This design was run with a modified .lib file in place of the original IHP SG13G2 PDK's. Gate delays, capacitances and power were changed (see the excerpt below), so these are not the results of the original IHP SG13G2. The PDK's .lef, .gds and wire RC files are unchanged.

===== config.mk =====
export PLATFORM = ihp-sg13g2
export DESIGN_NAME = turn_signal_monitor
export DESIGN_NICKNAME = d
export VERILOG_FILES = /design/src/rtl/turn_signal_monitor.sv
export SDC_FILE = /design/constraint.sdc
export NUM_CORES = 1
export LEC_CHECK = 0
export ABC_CLOCK_PERIOD_IN_PS = 3100
export BUFFER_PORTS_ARGS = -buffer_cell sg13g2_buf_2
export CAP_MARGIN = 15
export CORE_MARGIN = 25
export CORE_UTILIZATION = 40
export DETAILED_ROUTE_END_ITERATION = 7
export GPL_TIMING_DRIVEN = 0
export LIB_FILES = /design/modified/sg13g2_stdcell_typ_1p20V_25C.lib
export MAX_ROUTING_LAYER = Metal4
export PLACE_DENSITY = 0.64
export RECOVER_POWER = 100
export REMOVE_ABC_BUFFERS = 1
export SYNTH_ARGS = -nofsm -noshare
export SYNTH_HDL_FRONTEND = slang
export SYNTH_SLANG_ARGS = --single-unit

===== constraint.sdc =====
create_clock -name clk -period 3.1 [get_ports clk]
set_input_delay 0.31 -clock clk [delete_from_list [all_inputs] [get_ports clk]]
set_output_delay 0.31 -clock clk [all_outputs]
set_load 0.02 [all_outputs]

===== src/rtl/turn_signal_monitor.sv =====
// turn_signal_monitor
// Lamp-side checker for the turn-signal sequencer. Decodes the left/right
// lamp buses into direction and step, polices sweep order and per-step
// dwell, counts completed sweeps and drives one active-low status digit.
//
// state | meaning
// ------+---------------------------------------------------------------
// IDLE  | both buses dark, waiting for the first step of a sweep
// L1    | left sweep, one lamp lit (001)
// L2    | left sweep, two lamps lit (011)
// L3    | left sweep, three lamps lit (111)
// R1    | right sweep, one lamp lit (100)
// R2    | right sweep, two lamps lit (110)
// R3    | right sweep, three lamps lit (111)
// FLT   | illegal pattern seen, waiting for both buses to go dark

module turn_signal_monitor #(
    parameter int MIN_DWELL = 3,
    parameter int MAX_DWELL = 16
) (
    input  logic       clk,
    input  logic       rst_n,
    input  logic [2:0] leftLight,
    input  logic [2:0] rightLight,
    input  logic       clearFault,
    output logic [1:0] dir,
    output logic [1:0] step,
    output logic       fault,
    output logic [2:0] faultCode,
    output logic [7:0] sweepCount,
    output logic [6:0] HEX3
);

    typedef enum logic [2:0] {
        IDLE = 3'd0,
        L1   = 3'd1,
        L2   = 3'd2,
        L3   = 3'd3,
        R1   = 3'd4,
        R2   = 3'd5,
        R3   = 3'd6,
        FLT  = 3'd7
    } state_t;

    localparam logic [7:0] MIN_D = 8'(MIN_DWELL);
    localparam logic [7:0] MAX_D = 8'(MAX_DWELL);

    localparam logic [6:0] SEG_E     = 7'b0000110;
    localparam logic [6:0] SEG_1     = 7'b1111001;
    localparam logic [6:0] SEG_2     = 7'b0100100;
    localparam logic [6:0] SEG_3     = 7'b0110000;
    localparam logic [6:0] SEG_BLANK = 7'b1111111;

    state_t     state_q, state_d;
    logic [7:0] dwell_q, dwell_d, dwell_inc;
    logic [2:0] code_det;
    logic       sweep_inc;
    logic       fault_d;
    logic [2:0] code_d;
    logic [1:0] dir_d, step_d;
    logic [6:0] hex_d;

    logic       left_legal, right_legal, both_zero;
    logic       is_left, side_ok, at_top;
    logic [2:0] bus, hold_pat, adv_pat;
    state_t     adv_state;

    // Bus legality and the pattern expectations of the current lit step
    always_comb begin
        left_legal  = (leftLight == 3'b000) || (leftLight == 3'b001) ||
                      (leftLight == 3'b011) || (leftLight == 3'b111);
        right_legal = (rightLight == 3'b000) || (rightLight == 3'b100) ||
                      (rightLight == 3'b110) || (rightLight == 3'b111);
        both_zero   = (leftLight == 3'b000) && (rightLight == 3'b000);
        is_left     = (state_q == L1) || (state_q == L2) || (state_q == L3);
        side_ok     = is_left ? (rightLight == 3'b000) : (leftLight == 3'b000);
        bus         = is_left ? leftLight : rightLight;
        at_top      = (state_q == L3) || (state_q == R3);
        hold_pat    = 3'b000;
        adv_pat     = 3'b000;
        adv_state   = IDLE;
        case (state_q)
            L1: begin hold_pat = 3'b001; adv_pat = 3'b011; adv_state = L2; end
            L2: begin hold_pat = 3'b011; adv_pat = 3'b111; adv_state = L3; end
            L3: begin hold_pat = 3'b111; end
            R1: begin hold_pat = 3'b100; adv_pat = 3'b110; adv_state = R2; end
            R2: begin hold_pat = 3'b110; adv_pat = 3'b111; adv_state = R3; end
            R3: begin hold_pat = 3'b111; end
            default: ;
        endcase
    end

    // Next state, dwell counter and fault detection in priority order
    always_comb begin
        state_d   = state_q;
        dwell_d   = dwell_q;
        code_det  = 3'd0;
        sweep_inc = 1'b0;
        dwell_inc = (dwell_q == 8'd255) ? dwell_q : dwell_q + 8'd1;

        if (state_q == FLT) begin
            dwell_d = 8'd0;
            if (both_zero) begin
                state_d = IDLE;
            end
        end else if ((leftLight != 3'b000) && (rightLight != 3'b000)) begin
            code_det = 3'd1;
        end else if (!left_legal || !right_legal) begin
            code_det = 3'd2;
        end else if (both_zero) begin
            state_d   = IDLE;
            dwell_d   = 8'd0;
            sweep_inc = at_top;
        end else if (state_q == IDLE) begin
            if (leftLight == 3'b001) begin
                state_d = L1;
                dwell_d = 8'd1;
            end else if (rightLight == 3'b100) begin
                state_d = R1;
                dwell_d = 8'd1;
            end else begin
                code_det = 3'd3;
            end
        end else if (!side_ok) begin
            code_det = 3'd3;
        end else if (bus == hold_pat) begin
            if (dwell_q >= MAX_D) begin
                code_det = 3'd5;
            end else begin
                dwell_d = dwell_inc;
            end
        end else if (!at_top && (bus == adv_pat)) begin
            if (dwell_q < MIN_D) begin
                code_det = 3'd4;
            end else begin
                state_d = adv_state;
                dwell_d = 8'd1;
            end
        end else begin
            code_det = 3'd3;
        end

        if (code_det != 3'd0) begin
            state_d   = FLT;
            dwell_d   = 8'd0;
            sweep_inc = 1'b0;
        end
    end

    // Sticky fault: first code wins, but a fault coinciding with a clear relatches
    always_comb begin
        fault_d = fault;
        code_d  = faultCode;
        if (code_det != 3'd0) begin
            fault_d = 1'b1;
            if (!fault || clearFault) begin
                code_d = code_det;
            end
        end else if (clearFault) begin
            fault_d = 1'b0;
            code_d  = 3'd0;
        end
    end

    // Output decode from the next state so outputs track the state register
    always_comb begin
        dir_d  = 2'b00;
        step_d = 2'd0;
        case (state_d)
            L1: begin dir_d = 2'b01; step_d = 2'd1; end
            L2: begin dir_d = 2'b01; step_d = 2'd2; end
            L3: begin dir_d = 2'b01; step_d = 2'd3; end
            R1: begin dir_d = 2'b10; step_d = 2'd1; end
            R2: begin dir_d = 2'b10; step_d = 2'd2; end
            R3: begin dir_d = 2'b10; step_d = 2'd3; end
            default: ;
        endcase
        if (fault_d) begin
            hex_d = SEG_E;
        end else begin
            case (step_d)
                2'd1:    hex_d = SEG_1;
                2'd2:    hex_d = SEG_2;
                2'd3:    hex_d = SEG_3;
                default: hex_d = SEG_BLANK;
            endcase
        end
    end

    // State, counters and registered outputs
    always_ff @(posedge clk or negedge rst_n) begin
        if (!rst_n) begin
            state_q    <= IDLE;
            dwell_q    <= 8'd0;
            fault      <= 1'b0;
            faultCode  <= 3'd0;
            sweepCount <= 8'd0;
            dir        <= 2'b00;
            step       <= 2'd0;
            HEX3       <= SEG_BLANK;
        end else begin
            state_q    <= state_d;
            dwell_q    <= dwell_d;
            fault      <= fault_d;
            faultCode  <= code_d;
            sweepCount <= sweep_inc ? sweepCount + 8'd1 : sweepCount;
            dir        <= dir_d;
            step       <= step_d;
            HEX3       <= hex_d;
        end
    end

endmodule


===== ihp-sg13g2_excerpts/config.mk =====
# From ihp-sg13g2/config.mk (excerpt)
# The design's config.mk overrides what is set with ?=.
export DONT_USE_CELLS += \
sg13g2_lgcp_1 \
sg13g2_sighold \
sg13g2_slgcp_1 \
sg13g2_dfrbp_2
export CORE_MARGIN ?= 17.5
export PLACE_DENSITY ?= 0.65
export MIN_ROUTING_LAYER    ?= Metal2
export MAX_ROUTING_LAYER    ?= Metal5

===== ihp-sg13g2_excerpts/tech.lef =====
# From ihp-sg13g2/lef/sg13g2_tech.lef (excerpt)
LAYER Metal2
  TYPE ROUTING ;
  DIRECTION VERTICAL ;
  PITCH 0.48 ;
  WIDTH 0.20 ;
END Metal2
LAYER Metal3
  TYPE ROUTING ;
  DIRECTION HORIZONTAL ;
  PITCH 0.42 ;
  WIDTH 0.20 ;
END Metal3
LAYER Metal4
  TYPE ROUTING ;
  DIRECTION VERTICAL ;
  PITCH 0.48 ;
  WIDTH 0.20 ;
END Metal4
LAYER Metal5
  TYPE ROUTING ;
  DIRECTION HORIZONTAL ;
  PITCH 0.42 ;
  WIDTH 0.20 ;
END Metal5
# From ihp-sg13g2/lef/sg13g2_stdcell.lef (excerpt)
SITE CoreSite
  CLASS CORE ;
  SIZE 0.48 BY 3.78 ;
END CoreSite

===== ihp-sg13g2_excerpts/setRC.tcl =====
# From ihp-sg13g2/setRC.tcl (excerpt)
# kohm/um and pF/um, for estimates until the routed wires are extracted.
set_layer_rc -layer Metal2 -resistance 2.53519E-03 -capacitance 1.69121E-04
set_layer_rc -layer Metal3 -resistance 1.54329E-03 -capacitance 1.82832E-04
set_layer_rc -layer Metal4 -resistance 6.31424E-04 -capacitance 1.66454E-04
set_layer_rc -layer Metal5 -resistance 6.84051E-04 -capacitance 8.57431E-05
set_wire_rc -signal -resistance 2.07259E-03 -capacitance 1.73072E-04
set_wire_rc -clock -resistance 2.48603E-03 -capacitance 1.44812E-04

===== ihp-sg13g2_excerpts/modified/cells.lib =====
/* modified .lib (not the original values) */
/* Excerpt of the modified library that the flow read. Cells: for some kinds of gate, the type with
   the most instances after synthesis of the first run. Some cells of the worst setup path after
   synthesis of the first run are included. Some of that path's arcs have their delay table, with
   only the index points near the path's slews and loads. Further tables are examples, with their
   first few index points only. Everything else is left out. */
/* /design/modified/sg13g2_stdcell_typ_1p20V_25C.lib (modified) */
library (sg13g2_stdcell_typ_1p20V_25C) {
  delay_model : table_lookup;
  capacitive_load_unit (1,pf);
  leakage_power_unit : "1pW";
  time_unit : "1ns";
  voltage_unit : "1V";
  nom_voltage : 1.2;
  power_lut_template (POWER_7x7ds1) {
    variable_1 : input_transition_time;
    variable_2 : total_output_net_capacitance;
  }
  lu_table_template (TIMING_DELAY_7x7ds1) {
    variable_1 : input_net_transition;
    variable_2 : total_output_net_capacitance;
  }
  power_lut_template (passive_POWER_7x1ds1) {
    variable_1 : input_transition_time;
  }
  cell (sg13g2_a21oi_1) {
    area : 9.072;
    cell_leakage_power : 168.281;
    pin (Y) {
      direction : "output";
      function : "!((A1*A2)+B1)";
      timing () {
        related_pin : "A2";
        timing_sense : negative_unate;
        timing_type : combinational;
        cell_fall (TIMING_DELAY_7x7ds1) {
          index_1 ("0.174, 0.3294");
          index_2 ("0.001, 0.0234");
          values ( \
            "0.0841394, 0.191289", \
            "0.108363, 0.240356" \
          );
        }
      }
    }
    pin (A1) {
      direction : "input";
      capacitance : 0.00394824;
    }
    pin (A2) {
      direction : "input";
      capacitance : 0.00399483;
    }
    pin (B1) {
      direction : "input";
      capacitance : 0.00377056;
    }
  }
  cell (sg13g2_and2_1) {
    area : 9.072;
    cell_leakage_power : 242.194;
    pin (X) {
      direction : "output";
      function : "(A*B)";
      timing () {
        related_pin : "A";
        timing_sense : positive_unate;
        timing_type : combinational;
        cell_rise (TIMING_DELAY_7x7ds1) {
          index_1 ("0.0186, 0.0966");
          index_2 ("0.001, 0.0234");
          values ( \
            "0.0570158, 0.116171", \
            "0.084699, 0.144691" \
          );
        }
      }
    }
    pin (A) {
      direction : "input";
      capacitance : 0.00246628;
    }
    pin (B) {
      direction : "input";
      capacitance : 0.00246004;
    }
  }
  cell (sg13g2_buf_16) {
    area : 45.36;
    pin (X) {
      direction : "output";
      function : "A";
      timing () {
        related_pin : "A";
        timing_sense : positive_unate;
        timing_type : combinational;
        cell_fall (TIMING_DELAY_7x7ds1) {
          index_1 ("0.0186, 0.0966");
          index_2 ("0.001, 0.3744");
          values ( \
            "0.0568106, 0.116604", \
            "0.0901413, 0.151099" \
          );
        }
      }
    }
    pin (A) {
      direction : "input";
      capacitance : 0.0168794;
    }
  }
  cell (sg13g2_buf_4) {
    area : 14.5152;
    cell_leakage_power : 708.443;
    pin (X) {
      direction : "output";
      function : "A";
    }
    pin (A) {
      direction : "input";
      capacitance : 0.00366513;
    }
  }
  cell (sg13g2_dfrbpq_1) {
    area : 48.9888;
    cell_leakage_power : 541.147;
    pin (Q) {
      direction : "output";
      function : "IQ";
      timing () {
        related_pin : "CLK";
        timing_sense : non_unate;
        timing_type : rising_edge;
        cell_rise (TIMING_DELAY_7x7ds1) {
          index_1 ("0.0186, 0.0966, 0.174");
          index_2 ("0.001, 0.0234, 0.039");
          values ( \
            "0.107855, 0.152874, 0.182762", \
            "0.133779, 0.179194, 0.209162", \
            "0.151491, 0.196822, 0.226783" \
          );
        }
      }
    }
    pin (CLK) {
      direction : "input";
      capacitance : 0.00304665;
      internal_power () {
        rise_power (passive_POWER_7x1ds1) {
          index_1 ("0.0186, 0.0966");
          values ( \
            "0.0101631, 0.00980766" \
          );
        }
      }
    }
    pin (D) {
      direction : "input";
      capacitance : 0.00156158;
    }
    pin (RESET_B) {
      direction : "input";
      capacitance : 0.00559533;
    }
    ff (IQ,IQN) {
      clear : "RESET_B'";
      clocked_on : "CLK";
      next_state : "D";
    }
  }
  cell (sg13g2_inv_1) {
    area : 5.4432;
    cell_leakage_power : 97.0249;
    pin (Y) {
      direction : "output";
      function : "!(A)";
      timing () {
        related_pin : "A";
        timing_sense : negative_unate;
        timing_type : combinational;
        cell_rise (TIMING_DELAY_7x7ds1) {
          index_1 ("0.0186, 0.0966");
          index_2 ("0.001, 0.0234");
          values ( \
            "0.0191252, 0.0789541", \
            "0.0370451, 0.118462" \
          );
        }
      }
    }
    pin (A) {
      direction : "input";
      capacitance : 0.00283878;
    }
  }
  cell (sg13g2_mux2_2) {
    area : 19.9584;
    cell_leakage_power : 491.774;
    pin (X) {
      direction : "output";
      function : "(!S*A0)+(S*A1)";
      timing () {
        related_pin : "A1";
        timing_sense : positive_unate;
        timing_type : combinational;
        cell_fall (TIMING_DELAY_7x7ds1) {
          index_1 ("0.0186, 0.0966, 0.174");
          index_2 ("0.001, 0.0468");
          values ( \
            "0.106558, 0.187105", \
            "0.136773, 0.217637", \
            "0.161995, 0.244705" \
          );
        }
      }
    }
    pin (A0) {
      direction : "input";
      capacitance : 0.00313245;
    }
    pin (A1) {
      direction : "input";
      capacitance : 0.00324906;
    }
    pin (S) {
      direction : "input";
      capacitance : 0.00569766;
    }
  }
  cell (sg13g2_nand2_1) {
    area : 7.2576;
    cell_leakage_power : 133.243;
    pin (Y) {
      direction : "output";
      function : "!(A*B)";
      internal_power () {
        related_pin : "B";
        rise_power (POWER_7x7ds1) {
          index_1 ("0.0186, 0.0966, 0.174");
          index_2 ("0.001, 0.0234, 0.039");
          values ( \
            "0.00193733, 0.00208386, 0.00205935", \
            "0.00178582, 0.00194866, 0.00195382", \
            "0.00190137, 0.00188742, 0.00192427" \
          );
        }
      }
    }
    pin (A) {
      direction : "input";
      capacitance : 0.00346312;
    }
    pin (B) {
      direction : "input";
      capacitance : 0.00357374;
    }
  }
  cell (sg13g2_nand3_1) {
    area : 9.072;
    pin (Y) {
      direction : "output";
      function : "!(A*B*C)";
      timing () {
        related_pin : "C";
        timing_sense : negative_unate;
        timing_type : combinational;
        cell_fall (TIMING_DELAY_7x7ds1) {
          index_1 ("0.0966, 0.174");
          index_2 ("0.001, 0.0234, 0.039");
          values ( \
            "0.0870375, 0.234951, 0.333051", \
            "0.104883, 0.262692, 0.362084" \
          );
        }
      }
    }
    pin (A) {
      direction : "input";
      capacitance : 0.00345572;
    }
    pin (B) {
      direction : "input";
      capacitance : 0.00361139;
    }
    pin (C) {
      direction : "input";
      capacitance : 0.003575;
    }
  }
  cell (sg13g2_nor2_1) {
    area : 7.2576;
    cell_leakage_power : 165.018;
    pin (Y) {
      direction : "output";
      function : "!(A+B)";
    }
    pin (A) {
      direction : "input";
      capacitance : 0.00364882;
    }
    pin (B) {
      direction : "input";
      capacitance : 0.00350287;
    }
  }
  cell (sg13g2_nor4_1) {
    area : 10.8864;
    pin (Y) {
      direction : "output";
      function : "!(A+B+C+D)";
      timing () {
        related_pin : "C";
        timing_sense : negative_unate;
        timing_type : combinational;
        cell_rise (TIMING_DELAY_7x7ds1) {
          index_1 ("0.0186, 0.0966");
          index_2 ("0.001, 0.0234");
          values ( \
            "0.0673657, 0.251538", \
            "0.0838805, 0.269367" \
          );
        }
      }
    }
    pin (A) {
      direction : "input";
      capacitance : 0.0035841;
    }
    pin (B) {
      direction : "input";
      capacitance : 0.0036036;
    }
    pin (C) {
      direction : "input";
      capacitance : 0.0035668;
    }
    pin (D) {
      direction : "input";
      capacitance : 0.00339911;
    }
  }
  cell (sg13g2_o21ai_1) {
    area : 9.072;
    cell_leakage_power : 170.964;
    pin (Y) {
      direction : "output";
      function : "!((A1+A2)*B1)";
      timing () {
        related_pin : "A1";
        timing_sense : negative_unate;
        timing_type : combinational;
        cell_rise (TIMING_DELAY_7x7ds1) {
          index_1 ("0.0186, 0.0966");
          index_2 ("0.001, 0.0234");
          values ( \
            "0.0802098, 0.268352", \
            "0.114418, 0.307238" \
          );
        }
      }
    }
    pin (A1) {
      direction : "input";
      capacitance : 0.00310183;
    }
    pin (A2) {
      direction : "input";
      capacitance : 0.00307335;
    }
    pin (B1) {
      direction : "input";
      capacitance : 0.00295286;
    }
  }
  cell (sg13g2_or2_1) {
    area : 9.072;
    cell_leakage_power : 204.513;
    pin (X) {
      direction : "output";
      function : "(A+B)";
      timing () {
        related_pin : "A";
        timing_sense : positive_unate;
        timing_type : combinational;
        cell_rise (TIMING_DELAY_7x7ds1) {
          index_1 ("0.0186, 0.0966");
          index_2 ("0.001, 0.0234");
          values ( \
            "0.035511, 0.0770748", \
            "0.0589242, 0.100818" \
          );
        }
      }
    }
    pin (A) {
      direction : "input";
      capacitance : 0.00316;
    }
    pin (B) {
      direction : "input";
      capacitance : 0.00294031;
    }
  }
  cell (sg13g2_xnor2_1) {
    area : 14.5152;
    cell_leakage_power : 284.36;
    pin (Y) {
      direction : "output";
      function : "!(A^B)";
      timing () {
        related_pin : "A";
        timing_sense : non_unate;
        timing_type : combinational;
        cell_rise (TIMING_DELAY_7x7ds1) {
          index_1 ("0.0186, 0.0966, 0.174");
          index_2 ("0.001, 0.0234");
          values ( \
            "0.0391652, 0.134219", \
            "0.0589952, 0.15738", \
            "0.071314, 0.177384" \
          );
        }
      }
      internal_power () {
        related_pin : "B";
        rise_power (POWER_7x7ds1) {
          index_1 ("0.0186, 0.0966");
          index_2 ("0.001, 0.0234");
          values ( \
            "0.00604554, 0.00602042", \
            "0.00578928, 0.00590909" \
          );
        }
      }
    }
    pin (A) {
      direction : "input";
      capacitance : 0.00697102;
    }
    pin (B) {
      direction : "input";
      capacitance : 0.0063095;
    }
  }
}

(results with the modified .lib)
After elaboration in Yosys (flattened, before gate mapping)
Cells that the tools add are included.
Widths: inputs -> output; s select.
{ "op_classes": {"mux": 58, "n_reduce_logical": 36, "magnitude_cmp": 2, "n_addsub": 2, "n_eq_ne": 32} }
{ "op_table": {"columns": ["operator", "n"], "rows": [
  ["$mux 8", 14],
  ["$mux 3", 27],
  ["$eq 3x3->1 const B", 11],
  ["$pmux 7 s3", 1],
  ["$ne 6x5->1 const B", 3],
  ["$add 8x1->8 const B", 2],
  ["$eq 3x2->1 const B", 5],
  ["$pmux 3 s5", 1],
  ["$pmux 3 s4", 1],
  ["$logic_or 1x1->1", 11],
  ["$reduce_or 2->1", 5],
  ["$eq 3x1->1 const B", 3],
  ["$logic_not 3->1", 3],
  ["$pmux 3 s3", 1],
  ["$reduce_bool 3->1", 3],
  ["$eq 8x8->1 const B", 1],
  ["$ge 8x5->1 const B", 1],
  ["$lt 8x2->1 const B", 1],
  ["$mux 1", 8],
  ["$reduce_and 8->1", 1],
  ["$mux 7", 1],
  ["$eq 3x3->1", 2],
  ["$ne 3x2->1 const B", 2],
  ["$ne 6x4->1 const B", 1],
  ["other kinds (13)", 21]
]} }
{ "totals": {"wordCells": 138, "regBits": 34} }

Depth between registers and ports, before layout
Gate-level depths: netlist of the first run.
{ "logic_depth": {"word_depth": 22, "ltp_mapped": 11, "ltp_nobuf": 8} }

Least setup slack after synthesis of the first run
OpenSTA, ideal clock, no wires.
{ "synth_path": {"path_kind": "input to register", "startpoint": "in rightLight[0]", "endpoint": "reg dwell_q[3]", "arrival_time_ns": 1.479, "stages": 9, "path_buffers": 1, "t_required_ns": 3.010, "setup_slack_ns": 1.532, "cell_sequence": "buf_16 -> nor3_2 -> nand3_1 -> a221oi_1 -> nand3_1 -> a221oi_1 -> a21oi_1 -> mux2_2 -> nor4_1"} }
{ "synth_via": {"elab_cells_between_ends": 45} }
{ "synth_lines": {"columns": ["item", "line_no", "source"], "rows": [
  ["from (decl)", "24", "input logic [2:0] rightLight,"],
  ["$mux 3", "77", "bus = is_left ? leftLight : rightLight;"],
  ["$eq 3x3->1", "132", "end else if (!at_top && (bus == adv_pat)) begin"],
  ["$logic_and 1x1->1", "132", null],
  ["$mux 3", "132", null],
  ["$mux 3", "126", "end else if (bus == hold_pat) begin"],
  ["$mux 3", "124", "end else if (!side_ok) begin"],
  ["$mux 3", "114", "end else if (state_q == IDLE) begin"],
  ["$mux 3", "110", "end else if (both_zero) begin"],
  ["$mux 3", "108", "end else if (!left_legal || !right_legal) begin"],
  ["$mux 3", "106", "end else if ((leftLight != 3'b000) && (rightLight != 3'b000)) begin"],
  ["$mux 3", "101", "if (state_q == FLT) begin"],
  ["$reduce_bool 3->1", "143", "if (code_det != 3'd0) begin"],
  ["$mux 8 *", "143", null],
  ["via dwell_d[3]", "55", "logic [7:0] dwell_q, dwell_d, dwell_inc;"],
  ["to (signal assigned)", "203", "dwell_q <= dwell_d;"],
  ["to (decl)", "55", null]
]} }
The timed path passes the listed nets; every way through them passes the cells marked *. The select of a mux whose other input is x is not followed.
A chain may end at the register's enable or synchronous reset.

Worst setup path after layout of the first run
{ "layout_path": {"startpoint": "reg state_q[2]", "endpoint": "reg dwell_q[4]"} }
{ "layout_via": {"elab_cells_between_ends": 47} }
{ "layout_lines": {"columns": ["item", "line_no", "source"], "rows": [
  ["from (decl)", "54", "state_t state_q, state_d;"],
  ["from (signal assigned)", "202", "state_q <= state_d;"],
  ["branches (longest 15 deep; another with $eq 3x2->1)", null, null],
  ["$mux 8 *", "143", null],
  ["via dwell_d[4]", "55", null]
]} }
Mark *: on every way through the listed nets, which the timed path passes. The select of a mux whose other input is x is not followed.

Cells and area after synthesis of the first run, for the excerpt's cell types
{ "synth_cell_usage": {"columns": ["cell", "n", "area_um2"], "rows": [
  ["dfrbpq_1", 29, 1420.7],
  ["nand2_1", 21, 152.4],
  ["nor2_1", 14, 101.6],
  ["inv_1", 14, 76.2],
  ["o21ai_1", 13, 117.9],
  ["a21oi_1", 12, 108.9],
  ["xnor2_1", 11, 159.7],
  ["and2_1", 11, 99.8],
  ["nand3_1", 11, 99.8],
  ["nor4_1", 9, 98.0],
  ["buf_4", 5, 72.6],
  ["or2_1", 5, 45.4],
  ["buf_16", 1, 45.4],
  ["mux2_2", 1, 20.0],
  ["other types (19)", 79, 870.7],
  ["all cells", 236, 3488.9]
]} }

Cell delays on the worst setup path before layout of the first run
OpenSTA, ideal clock, no wires.
{ "synth_path_start": {"path_kind": "input to register", "input_arrival_ns": 0.3100} }
{ "synth_arcs": {"columns": ["cell", "arc", "edges", "input_transition_ns", "fanout", "load_pF", "arc_delay_ns"], "rows": [
  ["buf_16", "A->X", "fall->fall", 0.0000, 10, 0.0378, 0.0547],
  ["nor3_2", "A->Y", "fall->rise", 0.0202, 6, 0.0196, 0.1058],
  ["nand3_1", "C->Y", "rise->fall", 0.1078, 3, 0.0102, 0.1508],
  ["a221oi_1", "B1->Y", "fall->rise", 0.1166, 2, 0.0062, 0.1610],
  ["nand3_1", "C->Y", "rise->fall", 0.1363, 2, 0.0073, 0.1393],
  ["a221oi_1", "A1->Y", "fall->rise", 0.0961, 3, 0.0103, 0.2014],
  ["a21oi_1", "A2->Y", "rise->fall", 0.1813, 2, 0.0067, 0.1128],
  ["mux2_2", "A1->X", "fall->fall", 0.0707, 6, 0.0212, 0.1624],
  ["nor4_1", "C->Y", "fall->rise", 0.0584, 1, 0.0016, 0.0803]
]} }
{ "synth_capture": {"arrival_time_ns": 1.4785, "t_required_ns": 3.0101, "setup_slack_ns": 1.5316} }

(results with the modified .lib)
==> results of run 1 <==
==> layout make-up <==
class	instances	area, um2
fill	540	4590
multi-input combinational	177	1780
sequential	29	1420
timing repair buffer	52	390
clock buffer	9	131
inverter	14	76.2
clock inverter	3	16.3
==> placed cells by master, fill, tap and decap left out, types with 2 or more instances in the layout <==
cell type and instances:
sg13g2_a21o_1 2, sg13g2_a21oi_1 12, sg13g2_a221oi_1 4, sg13g2_a22oi_1 5
sg13g2_and2_1 11, sg13g2_and3_1 3, sg13g2_and4_1 2, sg13g2_buf_1 45
sg13g2_buf_2 7, sg13g2_buf_4 9, sg13g2_dfrbpq_1 29, sg13g2_inv_1 17
sg13g2_mux2_1 2, sg13g2_nand2_1 21, sg13g2_nand2b_1 8, sg13g2_nand3_1 11
sg13g2_nand4_1 8, sg13g2_nor2_1 14, sg13g2_nor2b_1 10, sg13g2_nor3_1 11
sg13g2_nor4_1 9, sg13g2_o21ai_1 13, sg13g2_or2_1 5, sg13g2_or2_2 2
sg13g2_xnor2_1 11, sg13g2_xor2_1 8
==> routing by layer <==
metal | GRT usage, % | wire [um]
Metal4 | 0 | 219
Metal5 | - | 0
Metal3 | 7.30 | 3140
Metal2 | 11.1 | 3230
==> worst register-to-register path, delay by kind of cell, from the launching register on <==
| family | cells | stage delay [ns] |
|---|---|---|
| multiplexers | 1 | 0.30 |
| buffers and inverters | 3 | 0.47 |
| flip-flops | 1 | 0.12 |
| AO/OA/AOI/OAI | 1 | 0.36 |
| AND/OR/NAND/NOR | 6 | 0.75 |
==> power by group through the flow <==
| stage | clock network, mW | registers, mW | logic (mW) |
|---|---|---|---|
| after CTS | 0.190 | 0.601 | 0.424 |
| after detailed placement | 0 | 0.605 | 0.420 |
| after floorplan | 0 | 0.647 | 0.229 |
| final | 0.182 | 0.599 | 0.403 |
| after global placement | 0 | 0.633 | 0.372 |
| after global routing | 0.207 | 0.607 | 0.449 |
==> metrics by stage <==
stage          setup WS, ns  std cells  cell area, um2
2_1_floorplan          1.54        220            3290
3_3_place_gp           1.18        251            3570
3_5_place_dp           1.05        272            3720
4_1_cts                1.03        284            3870
5_1_grt               0.836        284            3820
6_report              0.995        284            3820
==> cells by family (layout without fill, tap and decap cells) <==
group / count (synthesis) / after routing / synth area share, %
mux: 2 / 2 / 1.09
xor+xnor: 19 / 19 / 7.90
flops: 29 / 29 / 40.7
simple gates: 119 / 119 / 31.5
compound gates: 37 / 37 / 10.9
buf+inv: 30 / 78 / 7.90
==> how the worst max path moves through the flow <==
stage / start / end
6_report: state_q[2] / dwell_q[4]
5_1_grt: state_q[2] / dwell_q[4]
4_1_cts: state_q[2] / dwell_q[4]
3_5_place_dp: state_q[2] / dwell_q[2]
3_3_place_gp: rightLight[1] / dwell_q[4]
2_1_floorplan: state_q[2] / dwell_q[1]
==> flip-flops by register name (all words and copies together), names as in the netlist <==
| name | count |
|---|---|
| sweepCount | 8 |
| HEX3 | 5 |
| dwell_q | 5 |
| faultCode | 3 |
| state_q | 3 |
| dir | 2 |
| step | 2 |
| fault | 1 |
==> metrics, run 1 <==
deepest clock path buffer count=2; all-layer global routing usage=6.23%; row count=24; worst-case vdd ir drop=2.30 mV; count of buffers added by post-CTS timing repair for setup=0; RSZ-0062 raised after global routing=no; number of buffers added to fix hold violations after cts=0; outcome=finished, final reports clean; root buffer cell=sg13g2_buf_4; Buffers on Ports=31; Post-Synthesis Cells=236; worst min-delay path startpoint=sweepCount[7]; cell with the largest stage delay on the worst path=sg13g2_o21ai_1; I/O Pins=32; hold-critical path depth=1; Layout area overhead=9.41%; final weighted congestion in routability-driven placement=0.604; Worst path most repeated cell=sg13g2_buf_1; fraction of final layout cells sized beyond drive strength 1=7.39%; category of the most critical setup path=flop to flop; via count=1785; antenna fix cells=0; Primary FF master, synth=sg13g2_dfrbpq_1; number of synthesized register bits=29; worst reg-to-reg setup slack=1.0 ns; number of DRC violations after detailed routing=0; most common cell in the netlist=sg13g2_dfrbpq_1; post-DR wirelength/cell=23.2 um; number of global-route vias before repair=1794; clock skew=0.00276 ns; ranking of synthesized cells by area=sg13g2_dfrbpq_1 41%, sg13g2_xnor2_1 4.6%, sg13g2_nand2_1 4.4%, sg13g2_o21ai_1 3.4%, sg13g2_xor2_1 3.3%; layout net count=292; number of stages on the worst setup path=11; DR vias/cell=6.29; final slew viol count=0; count of different cell masters after synthesis=33; WP data required=3.19 ns; Max Cap Viol=0; TritonCTS clock tree=done; number of tap cells added at floorplan=0; net switching power figure=391 uW; maximum fanout along the worst path=8; internal power=793 uW; hold violation count in the final report=0; Critical Path End Type=flop; launch instance of the worst register-to-register path=state_q[2]; actual slew at the worst max-slew pin=0.428 ns; global-route wire length before repair=10.5 mm; arrival time at the worst endpoint=2.19 ns; Relative slew margins=82.9%; delay contributed by the slowest stage of the critical path=0.36 ns; antenna violations before repair=0; Cell Pwr Density=310 nW/um2; ordered cell list for the critical path=buf_1 > buf_1 > buf_1 > nor2b_1 > nand4_1 > and4_1 > nor3_1 > nor3_1 > o21ai_1 > mux2_1 > nor4_1; cell accounting for the most synthesized area=sg13g2_dfrbpq_1; DIE HEIGHT=143 um; switching share of power=33.0%; cell leakage power=570 nW; portion of synthesized cell area occupied by the leading cell type=40.7%; post-route ant nets=0; horizontal die dimension=143 um; number of DRC markers in iteration 0=85; critical path's top delay family=simple AND/OR/NAND/NOR gates; total number of clock tree sinks=29; worst min path class=flop to flop; largest net degree at the start of global routing=9; Final min period=2.10 ns; Total Power=1.18 mW; number of setup violations in the final report=0; Worst Hold Endpoint=sweepCount[7]; Post-Syn Area per Cell=14.8 um2; highest achievable clock rate=0.475 GHz; first drt pass iteration count=4; final worst path period share=67.9%; initial core utilization=41.5%; core footprint=8400 um2; top cells by count, synth=29 x sg13g2_dfrbpq_1, 21 x sg13g2_nand2_1, 14 x sg13g2_inv_1, 14 x sg13g2_nor2_1, 13 x sg13g2_o21ai_1; share of the core filled with cells in the final layout=45.4%; aggregate negative setup slack=0 ns; CTS H-Tree Depth=3; Mapped Area=3490 um2; pins over their fanout limit=0; sequential share of power=50.6%; fraction of the yosys area taken by sequential cells=40.7%; combinational power share=34.0%; number of warning messages in the yosys log=1; Clock Pin Slew Worst Setup and Hold Paths=0.03 ns; Reg2Reg Depth=11; worst hold margin=0.191 ns; clock network fraction of design power=15.4%; Detail Placement HPWL=5.13 mm; leftover overflow at the end of global routing=0; total length of routed wires=6.58 mm; number of buffers inserted during clock tree synthesis=9; reg2reg end=dwell_q[4]; total die area=20600 um2; clock insertion delay at the later pin of the skew report=0.19 ns; # resized after CTS=0; WP buf/inv=3; startpoint types=flop
Power figures use the tool's default switching activity.
==> inputs of run 2 (changes only) <==
Settings changed: ABC_CLOCK_PERIOD_IN_PS 3100 to 2200.
Clock period 3.1 ns to 2.2 ns, I/O delays scaled along.
(results with the modified .lib)
==> metrics, run 2 (same netlist as run 1, synthesis figures left out) <==
cell leakage power=569 nW; pins over their fanout limit=0; Placed Instance Area=3720 um2; highest achievable clock rate=0.514 GHz; share of the core filled with cells in the final layout=45.5%; global-route wire length before repair=10.5 mm; arrival time at the worst endpoint=2.03 ns; Buffers on Ports=31; Layout area overhead=9.67%; RSZ-0062 raised after global routing=no; critical path's top delay family=compound AO/OA/AOI/OAI gates; clock insertion delay at the later pin of the skew report=0.19 ns; number of DRC violations after detailed routing=0; placement-stage worst setup slack=0.150 ns; final weighted congestion in routability-driven placement=0.604; first drt pass iteration count=4; worst hold margin=0.191 ns; Relative slew margins=88.9%; post-route ant nets=0; final worst path period share=88.4%; I/O Pins=32; number of tap cells added at floorplan=0; Detail Placement HPWL=5.13 mm; total number of clock tree sinks=29; number of buffers added to fix hold violations after cts=0; total length of routed wires=6.58 mm; number of buffers inserted during clock tree synthesis=9; Reg2Reg Depth=11; switching share of power=32.9%; Worst Hold Endpoint=sweepCount[7]; number of non-filler instances in the completed layout=285; launch instance of the worst register-to-register path=state_q[2]; leftover overflow at the end of global routing=0; CTS H-Tree Depth=3; number of cells in the design after placement=272; WP buf/inv=4; root buffer cell=sg13g2_buf_4; worst reg-to-reg setup slack=0.25 ns; Clock Pin Slew Worst Setup and Hold Paths=0.03 ns; number of global-route vias before repair=1794; TritonCTS clock tree=done; most common library cell in the layout ignoring fill and taps=sg13g2_buf_1; core footprint=8400 um2; antenna fix cells=0; worst-case vdd ir drop=3.25 mV; DR vias/cell=6.26; outcome=finished, final reports clean; combinational power share=34.1%; actual slew at the worst max-slew pin=0.278 ns; commonest non-fill, non-tap cells in the layout=46 x sg13g2_buf_1, 29 x sg13g2_dfrbpq_1, 21 x sg13g2_nand2_1; sequential share of power=50.6%; Worst path most repeated cell=sg13g2_buf_1; net switching power figure=550 uW; horizontal die dimension=143 um; internal power=1.12 mW; Top reg by flops=sweepCount; cell with the largest stage delay on the worst path=sg13g2_a221oi_1; Final min period=1.95 ns; startpoint types=flop; Critical Path End Type=flop; flip-flop count of the largest register after layout=8; Final Instance Area=3830 um2; Max Cap Viol=0; largest net degree at the start of global routing=9; worst min path class=flop to flop; aggregate negative setup slack=0 ns; reg2reg end=dwell_q[4]; post-DR wirelength/cell=23.1 um; hold-critical path depth=1; clock skew=0.00277 ns; smallest setup slack after layout=0.255 ns; # resized after CTS=0; antenna violations before repair=0; total die area=20600 um2; clock network fraction of design power=15.4%; all-layer global routing usage=6.23%; hold violation count in the final report=0; WP data required=2.29 ns; Cell Pwr Density=436 nW/um2; delay contributed by the slowest stage of the critical path=0.24 ns; Total Power=1.67 mW; fraction of final layout cells sized beyond drive strength 1=7.72%; category of the most critical setup path=flop to flop; row count=24; worst min-delay path startpoint=sweepCount[7]; maximum fanout along the worst path=8; DIE HEIGHT=143 um; number of DRC markers in iteration 0=85; initial core utilization=41.5%; Top Registers=sweepCount x8, HEX3 x5, dwell_q x5; deepest clock path buffer count=2; layout net count=293; final slew viol count=0; ordered cell list for the critical path=buf_1 > buf_1 > buf_1 > inv_1 > nand3_1 > a221oi_1 > nand3_1 > a221oi_1 > a21oi_1 > mux2_2 > nor4_1; number of setup violations in the final report=0; via count=1785
-- run 2: per-layer routing --
| metal | wire [um] | track usage (%) |
|---|---|---|
| Metal2 | 3230 | 11.1 |
| Metal3 | 3140 | 7.30 |
| Metal4 | 218 | 0 |
| Metal5 | 0 | - |
-- run 2: how the worst max path moves through the flow --
stage,cells after the start,endpoint,from
after detailed placement,11,dwell_q[2],state_q[2]
after global routing,12,faultCode[1],state_q[2]
final,11,dwell_q[4],state_q[2]
after floorplan,8,dwell_q[1],state_q[2]
after CTS,11,dwell_q[4],state_q[2]
after global placement,8,faultCode[0],state_q[2]
-- run 2: power groups by stage --
| stage | clock (mW) | sequential [mW] | combinational (mW) |
|---|---|---|---|
| finish | 0.256 | 0.844 | 0.569 |
| detailed placement | 0 | 0.852 | 0.591 |
| CTS | 0.268 | 0.847 | 0.597 |
| global route | 0.292 | 0.855 | 0.635 |
| global placement | 0 | 0.891 | 0.524 |
| floorplan | 0 | 0.911 | 0.323 |
-- run 2: what timing repair did --
action,4_1_cts,5_1_grt
endpoints found under the setup margin,0,3
setup buffers,0,1
hold endpoints to repair,0,0
-- run 2: layout make-up --
cell class | count | area (um2)
clock inverter | 3 | 16.3
fill | 540 | 4580
multi-input combinational | 177 | 1790
sequential | 29 | 1420
timing repair buffer | 53 | 397
clock buffer | 9 | 131
inverter | 14 | 76.2
==> inputs of run 3 (changes only) <==
Settings changed: GPL_ROUTABILITY_DRIVEN set to 0, RECOVER_POWER 100 to 50.
(results with the modified .lib)
==> metrics, run 3 (same netlist as run 1, synthesis figures left out) <==
outcome=finished, final reports clean; row count=24; number of DRC markers in iteration 0=96; root buffer cell=sg13g2_buf_4; horizontal die dimension=143 um; Total Power=1.68 mW; DIE HEIGHT=143 um; initial core utilization=41.5%; worst hold margin=0.192 ns; final worst path period share=88.7%; actual slew at the worst max-slew pin=0.270 ns; pins over their fanout limit=0; I/O Pins=32; global-route wire length before repair=10.5 mm; TritonCTS clock tree=done; worst reg-to-reg setup slack=0.25 ns; count of buffers added by post-CTS timing repair for setup=0; Placed Instance Area=3720 um2; RSZ-0062 raised after global routing=no; worst min path class=flop to flop; highest achievable clock rate=0.512 GHz; all-layer global routing usage=6.23%; Detail Placement HPWL=5.13 mm; Metal2 Wirelength=3.31 mm; number of setup violations in the final report=0; maximum fanout along the worst path=8; total number of clock tree sinks=29; Critical Path End Type=flop; Final Instance Area=3860 um2; Metal3 Wirelength=3.15 mm; category of the most critical setup path=flop to flop; first drt pass iteration count=4; flip-flop count of the largest register after layout=8; filler instances=532; cell leakage power=570 nW; fraction of final layout cells sized beyond drive strength 1=12.6%; final slew viol count=0; antenna violations before repair=0; post-route ant nets=0; CTS H-Tree Depth=3; aggregate negative setup slack=0 ns; antenna fix cells=0; Relative slew margins=89.2%; total length of routed wires=6.62 mm; DR vias/cell=6.29; total die area=20600 um2; commonest non-fill, non-tap cells in the layout=33 x sg13g2_buf_1, 29 x sg13g2_dfrbpq_1, 21 x sg13g2_nand2_1; via count=1793; clock insertion delay at the later pin of the skew report=0.19 ns; number of buffers inserted during clock tree synthesis=9; deepest clock path buffer count=2; Buffers on Ports=31; core footprint=8400 um2; clock skew=0.00288 ns; Top Registers=sweepCount x8, HEX3 x5, dwell_q x5; hold violation count in the final report=0; Max Cap Viol=0; total Metal4 wirelength after detailed routing=168 um; layout net count=293; WP data required=2.29 ns; number of tap cells added at floorplan=0; # resized after CTS=0; largest net degree at the start of global routing=9; number of global-route vias before repair=1794; number of DRC violations after detailed routing=0; worst-case vdd ir drop=3.93 mV; startpoint types=flop; arrival time at the worst endpoint=2.04 ns; most common library cell in the layout ignoring fill and taps=sg13g2_buf_1; post-DR wirelength/cell=23.2 um; number of buffers added to fix hold violations after cts=0; Clock Pin Slew Worst Setup and Hold Paths=0.03 ns; Cell Pwr Density=436 nW/um2; Final min period=1.95 ns; Top reg by flops=sweepCount; Layout area overhead=10.6%; leftover overflow at the end of global routing=0
==> run 3: cell count changes in the layout (fill, tap and decap cells not counted) <==
cell / change
sg13g2_buf_1: -13
sg13g2_buf_2: +13
sg13g2_nor3_1: -1
sg13g2_nor3_2: +1
==> run 3: final cells by class <==
class | instances | area [um2] | area share, %
multi-input cells | 177 | 1790 | 46.5
flip-flops and latches | 29 | 1420 | 36.8
repair buffers | 53 | 421 | 10.9
clock buffers | 9 | 131 | 3.39
inverters | 14 | 76.2 | 1.98
clock inverters | 3 | 16.3 | 0.423
==> run 3: report_power, final <==
group / switching, mW / internal, mW / total (mW)
Combinational: 0.395 / 0.185 / 0.580
Sequential: 0.0351 / 0.810 / 0.845
Clock: 0.124 / 0.132 / 0.257
Total: 0.554 / 1.13 / 1.68
==> run 3: worst max-delay path: stages, from the launching register on <==
cell and delay, ns:
sg13g2_dfrbpq_1 0.11, sg13g2_buf_1 0.13, sg13g2_buf_1 0.15, sg13g2_buf_1 0.15
sg13g2_inv_1 0.10, sg13g2_nand3_1 0.16, sg13g2_a221oi_1 0.21, sg13g2_nand3_1 0.17
sg13g2_a221oi_1 0.23, sg13g2_a21oi_1 0.13, sg13g2_mux2_2 0.19, sg13g2_nor4_1 0.12
==> run 3: worst paths after layout <==
kind,start,end,depth (start not counted)
worst min-delay path,sweepCount[7],sweepCount[7],1
worst min register to register,sweepCount[7],sweepCount[7],1
min in group asynchronous,rst_n,sweepCount[6],2
worst max-delay path,state_q[2],dwell_q[4],11
max in group asynchronous,rst_n,dwell_q[1],3
worst max register to register,state_q[2],dwell_q[4],11
==> run 3: through the flow <==
| step | setup slack (ns) | std cells | util, % |
|---|---|---|---|
| floorplan | 0.639 | 220 | - |
| global placement | 0.300 | 251 | 42.5 |
| detailed placement | 0.150 | 272 | 44.3 |
| CTS | 0.130 | 284 | 46.0 |
| global route | 0.0643 | 285 | 45.9 |
| finish | 0.249 | 285 | 45.9 |
==> run 3: per-layer routing <==
layer / GRT usage (%) / vias up / part of all wire, %
Metal2: 11.1 / 831 / 50
Metal5: - / - / 0
Metal1: - / 927 / -
Metal3: 7.30 / 35 / 48
Metal4: 0 / 0 / 2.5
